## src/rtl/player_anim_if.sv

```systemverilog
`default_nettype none
// ============================================================================
//  Module      : player_anim_if
//  Description : Game-logic <-> player animation controller bundle. Carries the
//                per-frame strobe, direction keys, life-cycle events and the
//                sprite selection / visibility outputs.
//  Revision    : 1.0 - initial release
// ============================================================================
interface player_anim_if;
    logic       startOfFrame;
    logic [3:0] dirKeys;
    logic       playerHit;
    logic       respawnReq;
    logic [4:0] frameSel;
    logic       mirrorX;
    logic       spriteEnable;
    logic       playerAlive;
    logic       deathDone;

    // Game-logic side: produces events, consumes sprite controls
    modport master (
        output startOfFrame, dirKeys, playerHit, respawnReq,
        input  frameSel, mirrorX, spriteEnable, playerAlive, deathDone
    );

    // Animation controller side
    modport slave (
        input  startOfFrame, dirKeys, playerHit, respawnReq,
        output frameSel, mirrorX, spriteEnable, playerAlive, deathDone
    );
endinterface
`default_nettype wire

```

## src/rtl/player_anim_ctrl.sv

```systemverilog
`default_nettype none
// ============================================================================
//  Module      : player_anim_ctrl
//  Description : Player sprite sequencer. Owns the life-cycle FSM
//                (idle, walk, dying, dead, respawn blink) and picks the sprite
//                frame index, mirroring and visibility once per VGA frame.
//                Optional macro PLAYER_ANIM_MIRROR_EN: LEFT reuses the RIGHT
//                bank with mirrorX=1 instead of using its own bank 3.
//  Revision    : 1.0 - initial release
// ============================================================================
module player_anim_ctrl #(
    parameter int FRAMES_PER_STEP = 8,
    parameter int WALK_FRAMES     = 4,
    parameter int DEATH_FRAMES    = 6,
    parameter int BLINK_FRAMES    = 120,
    parameter int BLINK_HALF      = 8
) (
    input  logic         clk,
    input  logic         resetN,
    player_anim_if.slave bus
);

    // Facing / bank codes: bank index doubles as frameSel[3:2]
    localparam logic [1:0] DIR_DOWN  = 2'd0;
    localparam logic [1:0] DIR_UP    = 2'd1;
    localparam logic [1:0] DIR_RIGHT = 2'd2;
    localparam logic [1:0] DIR_LEFT  = 2'd3;

    localparam logic [7:0] DIV_LAST   = 8'(FRAMES_PER_STEP - 1);
    localparam logic [1:0] STEP_LAST  = 2'(WALK_FRAMES - 1);
    localparam logic [3:0] DEATH_LAST = 4'(DEATH_FRAMES - 1);
    localparam logic [9:0] BLINK_LAST = 10'(BLINK_FRAMES - 1);
    localparam logic [7:0] HALF_LAST  = 8'(BLINK_HALF - 1);

`ifdef PLAYER_ANIM_MIRROR_EN
    localparam bit MIRROR_EN = 1'b1;
`else
    localparam bit MIRROR_EN = 1'b0;
`endif

    typedef enum logic [2:0] {
        ST_IDLE    = 3'd0,
        ST_WALK    = 3'd1,
        ST_DYING   = 3'd2,
        ST_DEAD    = 3'd3,
        ST_RESPAWN = 3'd4
    } state_t;

    state_t     state;
    logic [1:0] facing;
    logic [1:0] step;
    logic [7:0] div_cnt;
    logic [3:0] death_step;
    logic [9:0] blink_cnt;
    logic [7:0] half_cnt;
    logic       moving;

    logic [4:0] frame_sel;
    logic       mirror_x;
    logic       sprite_en;
    logic       alive;
    logic       death_done;

    logic       key_any;
    logic [1:0] key_dir;
    logic [1:0] walk_facing;
    logic [1:0] walk_step;
    logic [7:0] walk_div;

    // Walk frames live in banks of four; mirrored builds fold LEFT onto RIGHT
    function automatic logic [4:0] walk_frame(input logic [1:0] dir, input logic [1:0] stp);
        logic [1:0] bank;
        bank = (MIRROR_EN && (dir == DIR_LEFT)) ? DIR_RIGHT : dir;
        return {1'b0, bank, stp};
    endfunction

    function automatic logic walk_mirror(input logic [1:0] dir);
        return MIRROR_EN && (dir == DIR_LEFT);
    endfunction

    // Key decode and the walk-animation step shared by IDLE/WALK and RESPAWN
    always_comb begin
        key_any     = |bus.dirKeys;
        if (bus.dirKeys[3])      key_dir = DIR_UP;
        else if (bus.dirKeys[2]) key_dir = DIR_DOWN;
        else if (bus.dirKeys[1]) key_dir = DIR_LEFT;
        else                     key_dir = DIR_RIGHT;

        walk_facing = facing;
        walk_step   = step;
        walk_div    = div_cnt;
        if (!key_any) begin
            // Standing still: keep facing, restart the walk cycle
            walk_step = 2'd0;
            walk_div  = 8'd0;
        end else if (!moving || (key_dir != facing)) begin
            // Starting to walk or turning: fresh cycle in the new direction
            walk_facing = key_dir;
            walk_step   = 2'd0;
            walk_div    = 8'd0;
        end else if (div_cnt == DIV_LAST) begin
            walk_div  = 8'd0;
            walk_step = (step == STEP_LAST) ? 2'd0 : step + 2'd1;
        end else begin
            walk_div = div_cnt + 8'd1;
        end
    end

    // Life-cycle FSM with registered sprite controls
    always_ff @(posedge clk or negedge resetN) begin
        if (!resetN) begin
            state      <= ST_IDLE;
            facing     <= DIR_DOWN;
            step       <= 2'd0;
            div_cnt    <= 8'd0;
            death_step <= 4'd0;
            blink_cnt  <= 10'd0;
            half_cnt   <= 8'd0;
            moving     <= 1'b0;
            frame_sel  <= 5'd0;
            mirror_x   <= 1'b0;
            sprite_en  <= 1'b1;
            alive      <= 1'b1;
            death_done <= 1'b0;
        end else begin
            death_done <= 1'b0;
            case (state)
                ST_IDLE, ST_WALK: begin
                    if (bus.playerHit) begin
                        // Hit beats a coincident frame strobe; that frame's keys are dropped
                        state      <= ST_DYING;
                        step       <= 2'd0;
                        div_cnt    <= 8'd0;
                        death_step <= 4'd0;
                        moving     <= 1'b0;
                        frame_sel  <= 5'd16;
                        mirror_x   <= 1'b0;
                        alive      <= 1'b0;
                    end else if (bus.startOfFrame) begin
                        state     <= key_any ? ST_WALK : ST_IDLE;
                        facing    <= walk_facing;
                        step      <= walk_step;
                        div_cnt   <= walk_div;
                        moving    <= key_any;
                        frame_sel <= walk_frame(walk_facing, walk_step);
                        mirror_x  <= walk_mirror(walk_facing);
                    end
                end

                ST_DYING: begin
                    if (bus.startOfFrame) begin
                        if (div_cnt == DIV_LAST) begin
                            div_cnt <= 8'd0;
                            if (death_step == DEATH_LAST) begin
                                // Last frame has been shown for a full step
                                state      <= ST_DEAD;
                                death_done <= 1'b1;
                                sprite_en  <= 1'b0;
                            end else begin
                                death_step <= death_step + 4'd1;
                                frame_sel  <= {1'b1, death_step + 4'd1};
                            end
                        end else begin
                            div_cnt <= div_cnt + 8'd1;
                        end
                    end
                end

                ST_DEAD: begin
                    if (bus.respawnReq) begin
                        state     <= ST_RESPAWN;
                        facing    <= DIR_DOWN;
                        step      <= 2'd0;
                        div_cnt   <= 8'd0;
                        moving    <= 1'b0;
                        blink_cnt <= 10'd0;
                        half_cnt  <= 8'd0;
                        frame_sel <= walk_frame(DIR_DOWN, 2'd0);
                        mirror_x  <= 1'b0;
                        sprite_en <= 1'b1;
                        alive     <= 1'b1;
                    end
                end

                ST_RESPAWN: begin
                    if (bus.startOfFrame) begin
                        if (blink_cnt == BLINK_LAST) begin
                            // Invulnerability over: back to a steady, standing sprite
                            state     <= ST_IDLE;
                            step      <= 2'd0;
                            div_cnt   <= 8'd0;
                            moving    <= 1'b0;
                            blink_cnt <= 10'd0;
                            half_cnt  <= 8'd0;
                            sprite_en <= 1'b1;
                            frame_sel <= walk_frame(facing, 2'd0);
                            mirror_x  <= walk_mirror(facing);
                        end else begin
                            blink_cnt <= blink_cnt + 10'd1;
                            if (half_cnt == HALF_LAST) begin
                                half_cnt  <= 8'd0;
                                sprite_en <= ~sprite_en;
                            end else begin
                                half_cnt <= half_cnt + 8'd1;
                            end
                            facing    <= walk_facing;
                            step      <= walk_step;
                            div_cnt   <= walk_div;
                            moving    <= key_any;
                            frame_sel <= walk_frame(walk_facing, walk_step);
                            mirror_x  <= walk_mirror(walk_facing);
                        end
                    end
                end

                default: begin
                    state <= ST_IDLE;
                end
            endcase
        end
    end

    assign bus.frameSel     = frame_sel;
    assign bus.mirrorX      = mirror_x;
    assign bus.spriteEnable = sprite_en;
    assign bus.playerAlive  = alive;
    assign bus.deathDone    = death_done;

endmodule
`default_nettype wire

```

## src/flat_wrapper.sv

```systemverilog
// flat-port wrapper written by rule: the top's interface ports become plain ports
module player_anim_ctrl_flat 
#(
    parameter int FRAMES_PER_STEP = 8,
    parameter int WALK_FRAMES     = 4,
    parameter int DEATH_FRAMES    = 6,
    parameter int BLINK_FRAMES    = 120,
    parameter int BLINK_HALF      = 8
)
  (clk, resetN, bus_startOfFrame, bus_dirKeys, bus_playerHit, bus_respawnReq, bus_frameSel, bus_mirrorX, bus_spriteEnable, bus_playerAlive, bus_deathDone);
  player_anim_if bus_i ();
  input  logic clk;
  input  logic resetN;
  input wire logic [$bits(bus_i.startOfFrame)-1:0] bus_startOfFrame;
  input wire logic [$bits(bus_i.dirKeys)-1:0] bus_dirKeys;
  input wire logic [$bits(bus_i.playerHit)-1:0] bus_playerHit;
  input wire logic [$bits(bus_i.respawnReq)-1:0] bus_respawnReq;
  output wire logic [$bits(bus_i.frameSel)-1:0] bus_frameSel;
  output wire logic [$bits(bus_i.mirrorX)-1:0] bus_mirrorX;
  output wire logic [$bits(bus_i.spriteEnable)-1:0] bus_spriteEnable;
  output wire logic [$bits(bus_i.playerAlive)-1:0] bus_playerAlive;
  output wire logic [$bits(bus_i.deathDone)-1:0] bus_deathDone;
  assign bus_i.startOfFrame = bus_startOfFrame;
  assign bus_i.dirKeys = bus_dirKeys;
  assign bus_i.playerHit = bus_playerHit;
  assign bus_i.respawnReq = bus_respawnReq;
  assign bus_frameSel = bus_i.frameSel;
  assign bus_mirrorX = bus_i.mirrorX;
  assign bus_spriteEnable = bus_i.spriteEnable;
  assign bus_playerAlive = bus_i.playerAlive;
  assign bus_deathDone = bus_i.deathDone;
  player_anim_ctrl #(.FRAMES_PER_STEP(FRAMES_PER_STEP), .WALK_FRAMES(WALK_FRAMES), .DEATH_FRAMES(DEATH_FRAMES), .BLINK_FRAMES(BLINK_FRAMES), .BLINK_HALF(BLINK_HALF)) u_core (.clk(clk), .resetN(resetN), .bus(bus_i));
endmodule
```

## config.mk

```make
export PLATFORM = ihp-sg13g2
export DESIGN_NAME = player_anim_ctrl_flat
export DESIGN_NICKNAME = d
export VERILOG_FILES = /design/src/rtl/player_anim_if.sv /design/src/rtl/player_anim_ctrl.sv /design/src/flat_wrapper.sv
export SDC_FILE = /design/constraint.sdc
export NUM_CORES = 1
export LEC_CHECK = 0
export BUFFER_PORTS_ARGS = -buffer_cell sg13g2_buf_2
export CORE_ASPECT_RATIO = 0.9
export CORE_MARGIN = 35
export CORE_UTILIZATION = 40
export CTS_CLUSTER_DIAMETER = 150
export DETAILED_ROUTE_END_ITERATION = 16
export GPL_TIMING_DRIVEN = 0
export PLACE_DENSITY = 0.66
export SETUP_SLACK_MARGIN = 0.4
export SLEW_MARGIN = 0
export SYNTH_ARGS = -nofsm -noshare
export SYNTH_HDL_FRONTEND = slang
export SYNTH_SLANG_ARGS = --single-unit
```

## constraint.sdc

```tcl
create_clock -name clk -period 3.2 [get_ports clk]
set_input_delay 0.64 -clock clk [delete_from_list [all_inputs] [get_ports clk]]
set_output_delay 0.64 -clock clk [all_outputs]
set_load 0.01 [all_outputs]
```

==> results.py, run 1 <==
metrics = {
    "status": {
        "outcome": "completed",
    },
    "worst_setup_path": {
        "critical_path.max_stage_delay_ns": 0.40,
        "startpoint": "u_core.state[0]",
        "slowest_stage": "a221oi_1",
        "cp_cell_sequence": "buf_4 -> buf_1 -> nor2_2 -> nand2_2 -> buf_1 -> a221oi_1 -> a21oi_2 -> a21oi_1",
        "crit_path_start_kind": "register",
        "worstSetupPathType": "reg2reg",
        "r2r_start": "u_core.state[0]",
        "arrival_ns": 1.83,
        "path_max_fanout": 8,
        "required_ns": 3.29,
        "crit_top_cell": "buf_1",
        "cp-end-kind": "register",
    },
    "global_routing": {
        "grt.total_usage_pct": 3.98,
        "antenna_found_initial": 0,
        "grt_pass1_wl_mm": 15.7,
        "overflow": 0,
        "grt_pass1_vias": 2571,
        "grt_max_degree": 9,
    },
    "pwr": {
        "powerDensity_nw_per_um2": 366,
        "seq_power_share_pct": 54.4,
        "intPower_uw": 1420,
        "switchingPower_uw": 616,
        "switching_share_pct": 30.3,
        "power_frac_clock_pct": 11.7,
        "peakVddDrop_mv": 3.18,
        "p_comb_share_pct": 33.9,
        "leakage_uw": 0.433,
    },
    "timing": {
        "fin_skew_ns": 0.00858,
        "rsz0062_at_grt": "no",
        "post-route-period-util_pct": 54.4,
        "drv_fanout": 0,
        "drv_slew": 0,
        "worst_slew_pin_slew_ns": 0.436,
        "setup_violations": 0,
        "period_minus_slack_ns": 1.74,
        "max_slew_margin_pct": 82.6,
        "fin_setup_tns_ns": 0,
        "fmax_mhz": 575,
        "setup_slack_ns": 1.46,
        "final_hold_viol_count": 0,
    },
    "detailed_routing": {
        "vias_per_cell": 6.60,
        "via_count": 2496,
        "antenna_left": 0,
        "wire_per_inst_um": 26.2,
        "wl_mm": 9.90,
        "drt_iter0_markers": 114,
        "first_pass_iters": 4,
        "drc_errors": 0,
    },
    "synthesis": {
        "synth_most_common_cell": "dfrbpq_1",
        "synth_top_area_cell": "dfrbpq_1",
        "yosysWarnings": 1,
        "synthTopCellsByCount": "47 x dfrbpq_1, 32 x a21oi_1, 30 x o21ai_1",
        "synth_top_cell_area_share_pct": 44.8,
        "synth_area_um2": 5140,
        "synth_cell_type_count": 33,
        "synthCells": 333,
        "ys_ff_latch": 47,
        "synthFlopType": "dfrbpq_1",
        "ys_seq_area_share_pct": 44.8,
        "synth.area.top_cells": "dfrbpq_1 45%, a21oi_1 5.6%, o21ai_1 5.3%",
        "syn_area_per_cell_um2": 15.4,
        "synth_nets": 342,
    },
    "cells_and_area": {
        "num-fill-cells": 736,
        "multi_input_area_um2": 2610,
        "final_cell_area_um2": 5560,
        "final_util_pct": 45.8,
        "area_growth_pct": 8.18,
        "n_antenna_cell": 0,
        "drive_gt1_share_pct": 11.1,
        "finalNetCount": 388,
        "seq_area_um2": 2300,
    },
    "floorplan": {
        "die_w_um": 190,
        "taps": 0,
        "rows": 27,
        "start_util_pct": 42.3,
        "die_h_um": 178,
        "die-area_um2": 33700,
        "io_pins": 18,
        "core_um2": 12100,
    },
    "cts": {
        "root_buffer": "buf_4",
        "cts_tree": "built",
        "cts_setup_buffers": 0,
        "cts_max_level": 3,
        "cts_sinks": 47,
        "cts_resized": 0,
        "clk_path_buf_depth": 2,
        "cts-hold-fix-buffers": 0,
        "cts_buffers": 9,
        "clk_pin_slew_ns": 0.04,
        "clk_latency_ns": 0.23,
    },
    "place": {
        "place_ws_ns": 1.31,
        "dp_hpwl_mm": 7.66,
        "dpl_cell_area_um2": 5430,
        "routabilityCongestion": 0.476,
        "numPortBuffers": 17,
    },
    "min_path": {
        "hp-class": "reg2reg",
        "hold_start": "u_core.bus.mirrorX",
    },
    "job": {
        "maxCapViolations": 0,
    },
}
final cells by class:
class	count	share of cell area, %
flip-flops and latches	47	41.4
repair buffers	35	5.12
multi-input cells	252	46.9
inverters	22	2.15
clock buffers	9	2.35
plain buffers	12	1.99
clock inverters	1	0.0978
critical path, delay by kind of cell, from the launching register on:
kind | cells | cell delay (ns)
AOI/OAI and AO/OA | 3 | 0.80
buffers and inverters | 3 | 0.39
DFF | 1 | 0.19
and+or+nand+nor | 2 | 0.21
path summary, 6_finish.rpt:
path                       cells past startpoint                  end  slack, ns
max                                            8    u_core.div_cnt[6]       1.46
min reg2reg                                    1   u_core.bus.mirrorX       0.27
min in group asynchronous                      2  u_core.blink_cnt[4]       0.78
max in group asynchronous                      3       u_core.step[1]       2.12
max reg2reg                                    8    u_core.div_cnt[6]       1.46
min                                            1   u_core.bus.mirrorX       0.27
sequential cells by signal, indices dropped and copies added, names as in the netlist:
register / cells
u_core.blink_cnt: 10
u_core.div_cnt: 8
u_core.half_cnt: 8
u_core.bus.frameSel: 5
u_core.death_step: 4
u_core.state: 3
u_core.facing: 2
u_core.step: 2
u_core.bus.deathDone: 1
u_core.bus.mirrorX: 1
u_core.bus.playerAlive: 1
u_core.bus.spriteEnable: 1
u_core.moving: 1
cell families after synthesis:
group	count (synthesis)	share of synthesized area, %
muxes	10	3.53
AOI/OAI and AO/OA	85	16.6
and+or+nand+nor	144	26.9
buffers and inverters	34	4.48
xor gates and xnor gates	13	3.67
DFF	47	44.8
cells in the final DEF (no fill, tap or decap):
cell type,netlist,routed
a21oi_2,1,1
nand2_1,16,16
nor2b_1,7,7
dfrbpq_1,47,47
buf_4,2,11
a221oi_1,4,4
or2_1,6,6
o21ai_1,30,30
nand3b_1,6,6
nor2b_2,1,1
nand2_2,2,2
and2_1,18,18
or3_1,3,3
nand4_1,10,10
nor3_1,4,4
buf_1,5,23
buf_2,5,22
a22oi_1,5,5
xor2_1,2,2
nor2_2,2,2
inv_1,22,23
nor2_1,23,23
xnor2_1,11,11
nor4_2,2,2
nand2b_1,8,8
nand3_1,15,15
or4_2,1,1
a21o_1,13,13
and3_1,9,9
mux2_1,10,10
nor4_1,10,10
and4_1,1,1
a21oi_1,32,32
per-stage QoR:
stage,hold slack (ns),power [uW],cells
3_3_place_gp,0.264,1770,350
3_5_place_dp,0.264,1810,368
5_1_grt,0.288,2150,378
4_1_cts,0.277,2040,378
6_report,0.272,2040,378
2_1_floorplan,0.262,1590,333
power groups by stage:
stage                     sequential, uW  combinational (uW)  clock, uW
after CTS                           1110                 693        243
after global routing                1120                 765        263
after detailed placement            1120                 690          0
final                               1110                 691        237
after global placement              1110                 655          0
after floorplan                     1100                 494          0
routing by layer:
metal   global-route usage, %  wire, um  up-vias
Metal3                   6.81      4630       38
Metal1                      -         -     1302
Metal5                      0         0        -
Metal2                   9.37      5080     1156
Metal4                      0       185        0
(Power assumes the default switching activity.)
==> run 2: changes to the inputs <==
--- a/config.mk
+++ b/config.mk
@@ -12,7 +12,7 @@
 export CTS_CLUSTER_DIAMETER = 150
 export DETAILED_ROUTE_END_ITERATION = 16
 export GPL_TIMING_DRIVEN = 0
-export PLACE_DENSITY = 0.66
+export PLACE_DENSITY = 0.69
 export SETUP_SLACK_MARGIN = 0.4
 export SLEW_MARGIN = 0
 export SYNTH_ARGS = -nofsm -noshare
==> constraint.sdc (replaced) <==
create_clock -name clk -period 1.6 [get_ports clk]
set_input_delay 0.32 -clock clk [delete_from_list [all_inputs] [get_ports clk]]
set_output_delay 0.32 -clock clk [all_outputs]
set_load 0.01 [all_outputs]
==> run 2 against run 1 <==
  * Setup slack worse by 1.2 ns
  * Largest power group is now combinational logic
  * First-iteration DRC count rose by 39%
  * Sequential share of layout area is 7.4 points lower
  * Clock skew fell by 0.0024 ns
  * Sequential power rose by 100%
  * Final area rose by 23%
  * Final cell count increased by 24%
  * Via count is 20% higher
  * Critical endpoint is now u_core.state[0]
  * Flip-flop and latch count did not move
  * Worst hold slack improved by 0.0087 ns
==> results.py, run 2 (synthesis gave the netlist of run 1 again) <==
metrics = {
    "status": {
        "outcome": "completed",
    },
    "cells_and_area": {
        "final_cell_area_um2": 6840,
        "finalNetCount": 477,
        "largest-register": "u_core.blink_cnt",
        "largest_reg_flops": 10,
        "n_antenna_cell": 0,
        "reg_top3": "u_core.blink_cnt x10, u_core.div_cnt x8, u_core.half_cnt x8",
        "final_cell_mix": "79 x buf_1, 36 x dfrbpq_1, 35 x buf_2",
        "area_growth_pct": 32.9,
        "final_common_cell": "buf_1",
        "drive_gt1_share_pct": 26.8,
    },
    "place": {
        "numPortBuffers": 17,
        "routabilityCongestion": 0.490,
        "place_ws_ns": -0.0831,
        "dpl_cell_area_um2": 5420,
        "dp_hpwl_mm": 7.42,
    },
    "detailed_routing": {
        "drt_iter0_markers": 159,
        "wire_per_inst_um": 25.6,
        "wl_mm": 12.0,
        "via_count": 3006,
        "drc_errors": 0,
        "antenna_left": 0,
        "vias_per_cell": 6.44,
        "first_pass_iters": 4,
    },
    "timing": {
        "rsz0062_at_grt": "yes",
        "fin_skew_ns": 0.00620,
        "drv_fanout": 0,
        "worst_slew_pin_slew_ns": 0.406,
        "setup_slack_ns": 0.291,
        "drv_slew": 0,
        "hold_slack_ns": 0.281,
        "final_hold_viol_count": 0,
        "fmax_mhz": 764,
        "setup_violations": 0,
        "period_minus_slack_ns": 1.31,
        "fin_setup_tns_ns": 0,
        "max_slew_margin_pct": 83.8,
        "post-route-period-util_pct": 81.8,
    },
    "global_routing": {
        "grt_pass1_vias": 2855,
        "antenna_found_initial": 0,
        "grt.total_usage_pct": 4.43,
        "grt_max_degree": 9,
        "overflow": 0,
        "grt_pass1_wl_mm": 17.4,
    },
    "worst_setup_path": {
        "path_max_fanout": 3,
        "crit_path_start_kind": "register",
        "worstSetupPathType": "reg2reg",
        "cp.buffers_inverters": 3,
        "slowest_stage": "dfrbpq_2",
        "critical_path.max_stage_delay_ns": 0.19,
        "arrival_ns": 1.43,
        "cp-end-kind": "register",
        "crit_top_cell": "buf_1",
        "cp_top_family": "simple AND/OR/NAND/NOR gates",
        "required_ns": 1.72,
        "cp_cell_sequence": "and4_1 -> buf_8 -> nand3_1 -> buf_1 -> nand2_2 -> buf_1 -> nand4_1 -> mux2_1",
    },
    "cts": {
        "clk_latency_ns": 0.23,
        "root_buffer": "buf_4",
        "cts_tree": "built",
        "cts_buffers": 9,
        "clk_pin_slew_ns": 0.05,
        "clk_path_buf_depth": 2,
        "cts_sinks": 47,
        "cts_max_level": 3,
        "cts-hold-fix-buffers": 0,
    },
    "floorplan": {
        "rows": 27,
        "die-area_um2": 33700,
        "die_w_um": 190,
        "io_pins": 18,
        "taps": 0,
        "core_um2": 12100,
        "die_h_um": 178,
        "start_util_pct": 42.3,
    },
    "pwr": {
        "leakage_uw": 0.384,
        "peakVddDrop_mv": 5.92,
        "power_uw": 5000,
        "powerDensity_nw_per_um2": 732,
    },
    "min_path": {
        "hp-class": "reg2reg",
    },
    "job": {
        "maxCapViolations": 0,
    },
}
==> run 2: final timing paths <==
| check | startpoint | to | slack, ns | cells after the start |
|---|---|---|---|---|
| setup / recovery | u_core.blink_cnt[1] | u_core.state[0] | 0.29 | 8 |
| hold reg to reg | u_core.bus.mirrorX | u_core.bus.mirrorX | 0.28 | 1 |
| hold / removal | u_core.bus.mirrorX | u_core.bus.mirrorX | 0.28 | 1 |
| max in group asynchronous | resetN | u_core.bus.spriteEnable | 0.82 | 3 |
| min in group asynchronous | resetN | u_core.blink_cnt[4] | 0.43 | 2 |
| setup reg to reg | u_core.blink_cnt[1] | u_core.state[0] | 0.29 | 8 |
==> run 2: cell type report <==
class	instances	area, um2
Clock buffer	9	131
Buffer	12	205
Inverter	22	122
Multi-Input combinational cell	252	2810
Sequential cell	47	2320
Fill cell	622	5310
Timing Repair Buffer	124	1240
Clock inverter	1	5.44
==> run 2: worst register-to-register path, stage by stage, from the launching register on <==
cell	delay (ns)
dfrbpq_2	0.19
and4_1	0.18
buf_8	0.08
nand3_1	0.13
buf_1	0.12
nand2_2	0.06
buf_1	0.08
nand4_1	0.17
mux2_1	0.18
==> run 2: what timing repair did <==
action / CTS / global route
setup buffers: 56 / 34
endpoints found under the setup margin: 43 / 42
pin swaps: 33 / 38
gates resized for setup: 57 / 50
==> run 2: per-stage QoR <==
step / cells / util (%)
final: 467 / 56.3
after global routing: 467 / 56.3
after CTS: 433 / 51.3
after detailed placement: 367 / 44.6
after global placement: 350 / 43.6
after floorplan: 333 / -
==> run 2: metal layers <==
layer   up-vias  track usage (%)  routed length (um)
Metal3      108             7.68                5440
Metal1     1489                -                   -
Metal2     1407             10.2                5870
Metal4        2           0.0778                 636
Metal5        -                0                  33
==> run 2: where the power goes <==
group / total [uW] / switching, uW / internal, uW
logic: 2310 / 1120 / 1190
registers: 2230 / 176 / 2050
clock network: 465 / 256 / 209
total: 5000 / 1550 / 3450
==> run 3: changes to the inputs <==
--- a/config.mk
+++ b/config.mk
@@ -12,7 +12,7 @@
 export CTS_CLUSTER_DIAMETER = 150
 export DETAILED_ROUTE_END_ITERATION = 16
 export GPL_TIMING_DRIVEN = 0
-export PLACE_DENSITY = 0.69
+export PLACE_DENSITY = 0.66
 export SETUP_SLACK_MARGIN = 0.4
 export SLEW_MARGIN = 0
 export SYNTH_ARGS = -nofsm -noshare
==> constraint.sdc (replaced) <==
create_clock -name clk -period 1.3 [get_ports clk]
set_input_delay 0.26 -clock clk [delete_from_list [all_inputs] [get_ports clk]]
set_output_delay 0.26 -clock clk [all_outputs]
set_load 0.01 [all_outputs]
==> run 3 against run 2 <==
  * The flow now finishes with violations (setup timing)
  * Fmax fell by 0.40%
  * Non-clock buffer count stayed put
  * Critical path depth up 3
  * Clock-buffer cell count increased by 6
  * Power is 32% higher
  * Final area increased by 6.2%
  * Final cell count up 1.3%
  * Register-to-register slack got worse by 0.31 ns
  * Sequential power up 23%
  * Sequential share of layout area shrank 1.9 points
  * Die area stayed put
  * Clock power rose by 41%
  * Critical endpoint is now u_core.half_cnt[4]
  * Largest cell class unchanged
  * Highest routed layer unchanged
==> results.py, run 3 (synthesis gave the netlist of run 1 again) <==
metrics = {
    "place": {
        "dp_hpwl_mm": 7.70,
        "numPlacedInstances": 368,
        "numPortBuffers": 17,
        "routabilityCongestion": 0.483,
        "place_ws_ns": -0.253,
    },
    "detailed_routing": {
        "drc_errors": 0,
        "wl_mm": 11.9,
        "via_count": 2953,
        "first_pass_iters": 4,
        "wire_per_inst_um": 25.1,
        "drt_iter0_markers": 212,
        "vias_per_cell": 6.24,
        "antenna_left": 0,
    },
    "cts": {
        "clk_latency_ns": 0.24,
        "cts_max_level": 3,
        "clk_path_buf_depth": 2,
        "cts_tree": "built",
        "clk_pin_slew_ns": 0.05,
        "cts_buffers": 9,
        "root_buffer": "buf_4",
        "cts_sinks": 47,
    },
    "timing": {
        "max_slew_margin_pct": 86.3,
        "fmax_mhz": 761,
        "setup_slack_ns": -0.0143,
        "worst_slew_pin_slew_ns": 0.343,
        "setup_violations": 4,
        "rsz0062_at_grt": "yes",
        "drv_fanout": 0,
        "final_hold_viol_count": 0,
        "post-route-period-util_pct": 101,
        "drv_slew": 0,
        "fin_setup_tns_ns": -0.0285,
        "fin_skew_ns": 0.0108,
        "period_minus_slack_ns": 1.31,
    },
    "worst_setup_path": {
        "cp_top_family": "buffers and inverters",
        "r2r_cells": 11,
        "cp-endpoint": "u_core.half_cnt[4]",
        "rrSetupSlack_ns": -0.01,
        "arrival_ns": 1.44,
        "slowest_stage": "dfrbpq_2",
        "cp-end-kind": "register",
        "worstSetupPathType": "reg2reg",
        "timing.rr.end": "u_core.half_cnt[4]",
        "startpoint": "u_core.state[1]",
        "cp.buffers_inverters": 6,
        "critical_path.max_stage_delay_ns": 0.21,
        "required_ns": 1.43,
        "path_max_fanout": 8,
        "crit_path_start_kind": "register",
        "r2r_start": "u_core.state[1]",
        "crit_top_cell": "buf_16",
        "path_depth": 11,
        "cp_cell_sequence": "buf_8 -> buf_16 -> buf_16 -> or2_1 -> nor2_2 -> nand2_2 -> buf_8 -> buf_16 -> buf_16 -> nor4_2 -> a21o_1",
    },
    "pwr": {
        "switching_share_pct": 29.7,
        "intPower_uw": 4640,
        "p_comb_share_pct": 48.6,
        "leakage_uw": 0.366,
        "power_frac_clock_pct": 9.9,
        "power_uw": 6600,
        "peakVddDrop_mv": 21.9,
        "seq_power_share_pct": 41.5,
        "powerDensity_nw_per_um2": 909,
        "switchingPower_uw": 1960,
    },
    "floorplan": {
        "die_w_um": 190,
        "start_util_pct": 42.3,
        "core_um2": 12100,
        "die-area_um2": 33700,
        "taps": 0,
        "rows": 27,
        "io_pins": 18,
        "die_h_um": 178,
    },
    "cells_and_area": {
        "largest-register": "u_core.blink_cnt",
        "final_common_cell": "buf_1",
        "finalNetCount": 477,
        "num-fill-cells": 606,
        "final_util_pct": 59.8,
        "reg_top3": "u_core.blink_cnt x10, u_core.div_cnt x8, u_core.half_cnt x8",
        "area_growth_pct": 41.2,
        "fin_cells": 473,
        "drive_gt1_share_pct": 30.7,
        "seq_area_um2": 2330,
        "largest_reg_flops": 10,
        "n_antenna_cell": 0,
        "multi_input_area_um2": 2820,
        "final_cell_mix": "69 x buf_1, 34 x dfrbpq_1, 33 x buf_2",
    },
    "min_path": {
        "hp-class": "reg2reg",
    },
    "global_routing": {
        "antenna_found_initial": 0,
        "overflow": 0,
        "grt.total_usage_pct": 4.59,
        "grt_pass1_wl_mm": 18.2,
        "grt_pass1_vias": 2890,
        "grt_max_degree": 9,
    },
    "status": {
        "violations": "setup timing",
        "outcome": "finished with violations",
    },
    "job": {
        "maxCapViolations": 0,
    },
}
run 3: cell count changes in the layout (fill, tap and decap cells not counted), sizes merged:
cell  previous run  this run
buf            145       151
run 3: worst min path at each step:
stage	to	depth (start not counted)	start
CTS	u_core.blink_cnt[0]	3	bus_startOfFrame
finish	u_core.bus.frameSel[2]	2	u_core.bus.frameSel[2]
detailed placement	u_core.bus.mirrorX	1	u_core.bus.mirrorX
global placement	u_core.bus.mirrorX	1	u_core.bus.mirrorX
global route	u_core.blink_cnt[0]	3	bus_startOfFrame
floorplan	u_core.bus.playerAlive	2	u_core.bus.playerAlive
run 3: repair_timing:
action,4_1_cts,5_1_grt
setup buffers,66,23
setup endpoints to repair,47,47
resized for setup,73,37
hold buffers,0,0
pin swaps,50,44
run 3: area by class of cell:
cell class                      count  area share [%]
Buffer                             12            4.17
Clock buffer                       15            2.40
Clock inverter                      1          0.0749
Inverter                           22            1.67
Multi-Input combinational cell    252            38.8
Sequential cell                    47            32.0
Timing Repair Buffer              124            20.8
run 3: per-stage QoR:
step	hold slack, ns	instance area, um2
global route	0.288	7260
global placement	0.270	5540
CTS	0.289	6830
finish	0.291	7260
detailed placement	0.271	5670
floorplan	0.262	5390
run 3: tightest hold or removal path, stage by stage (launching register included):
cell and delay (ns):
dfrbpq_1 0.19, a21oi_1 0.05, a21oi_1 0.03
run 3: routing by layer:
layer | up-vias | wire length, um | track usage (%) | part of all wire, %
Metal1 | 1494 | - | - | -
Metal5 | - | 23 | 0 | 0.19
Metal2 | 1352 | 6020 | 11.5 | 51
Metal4 | 2 | 644 | 0.0389 | 5.4
Metal3 | 105 | 5200 | 7.26 | 44
run 3: power groups by stage:
| stage | Sequential [uW] | Clock (uW) | Combinational (uW) |
|---|---|---|---|
| final | 2740 | 656 | 3210 |
| after global placement | 2760 | 0 | 1800 |
| after global routing | 2780 | 728 | 3410 |
| after CTS | 2730 | 671 | 2780 |
| after floorplan | 2730 | 0 | 1400 |
| after detailed placement | 2770 | 0 | 1880 |
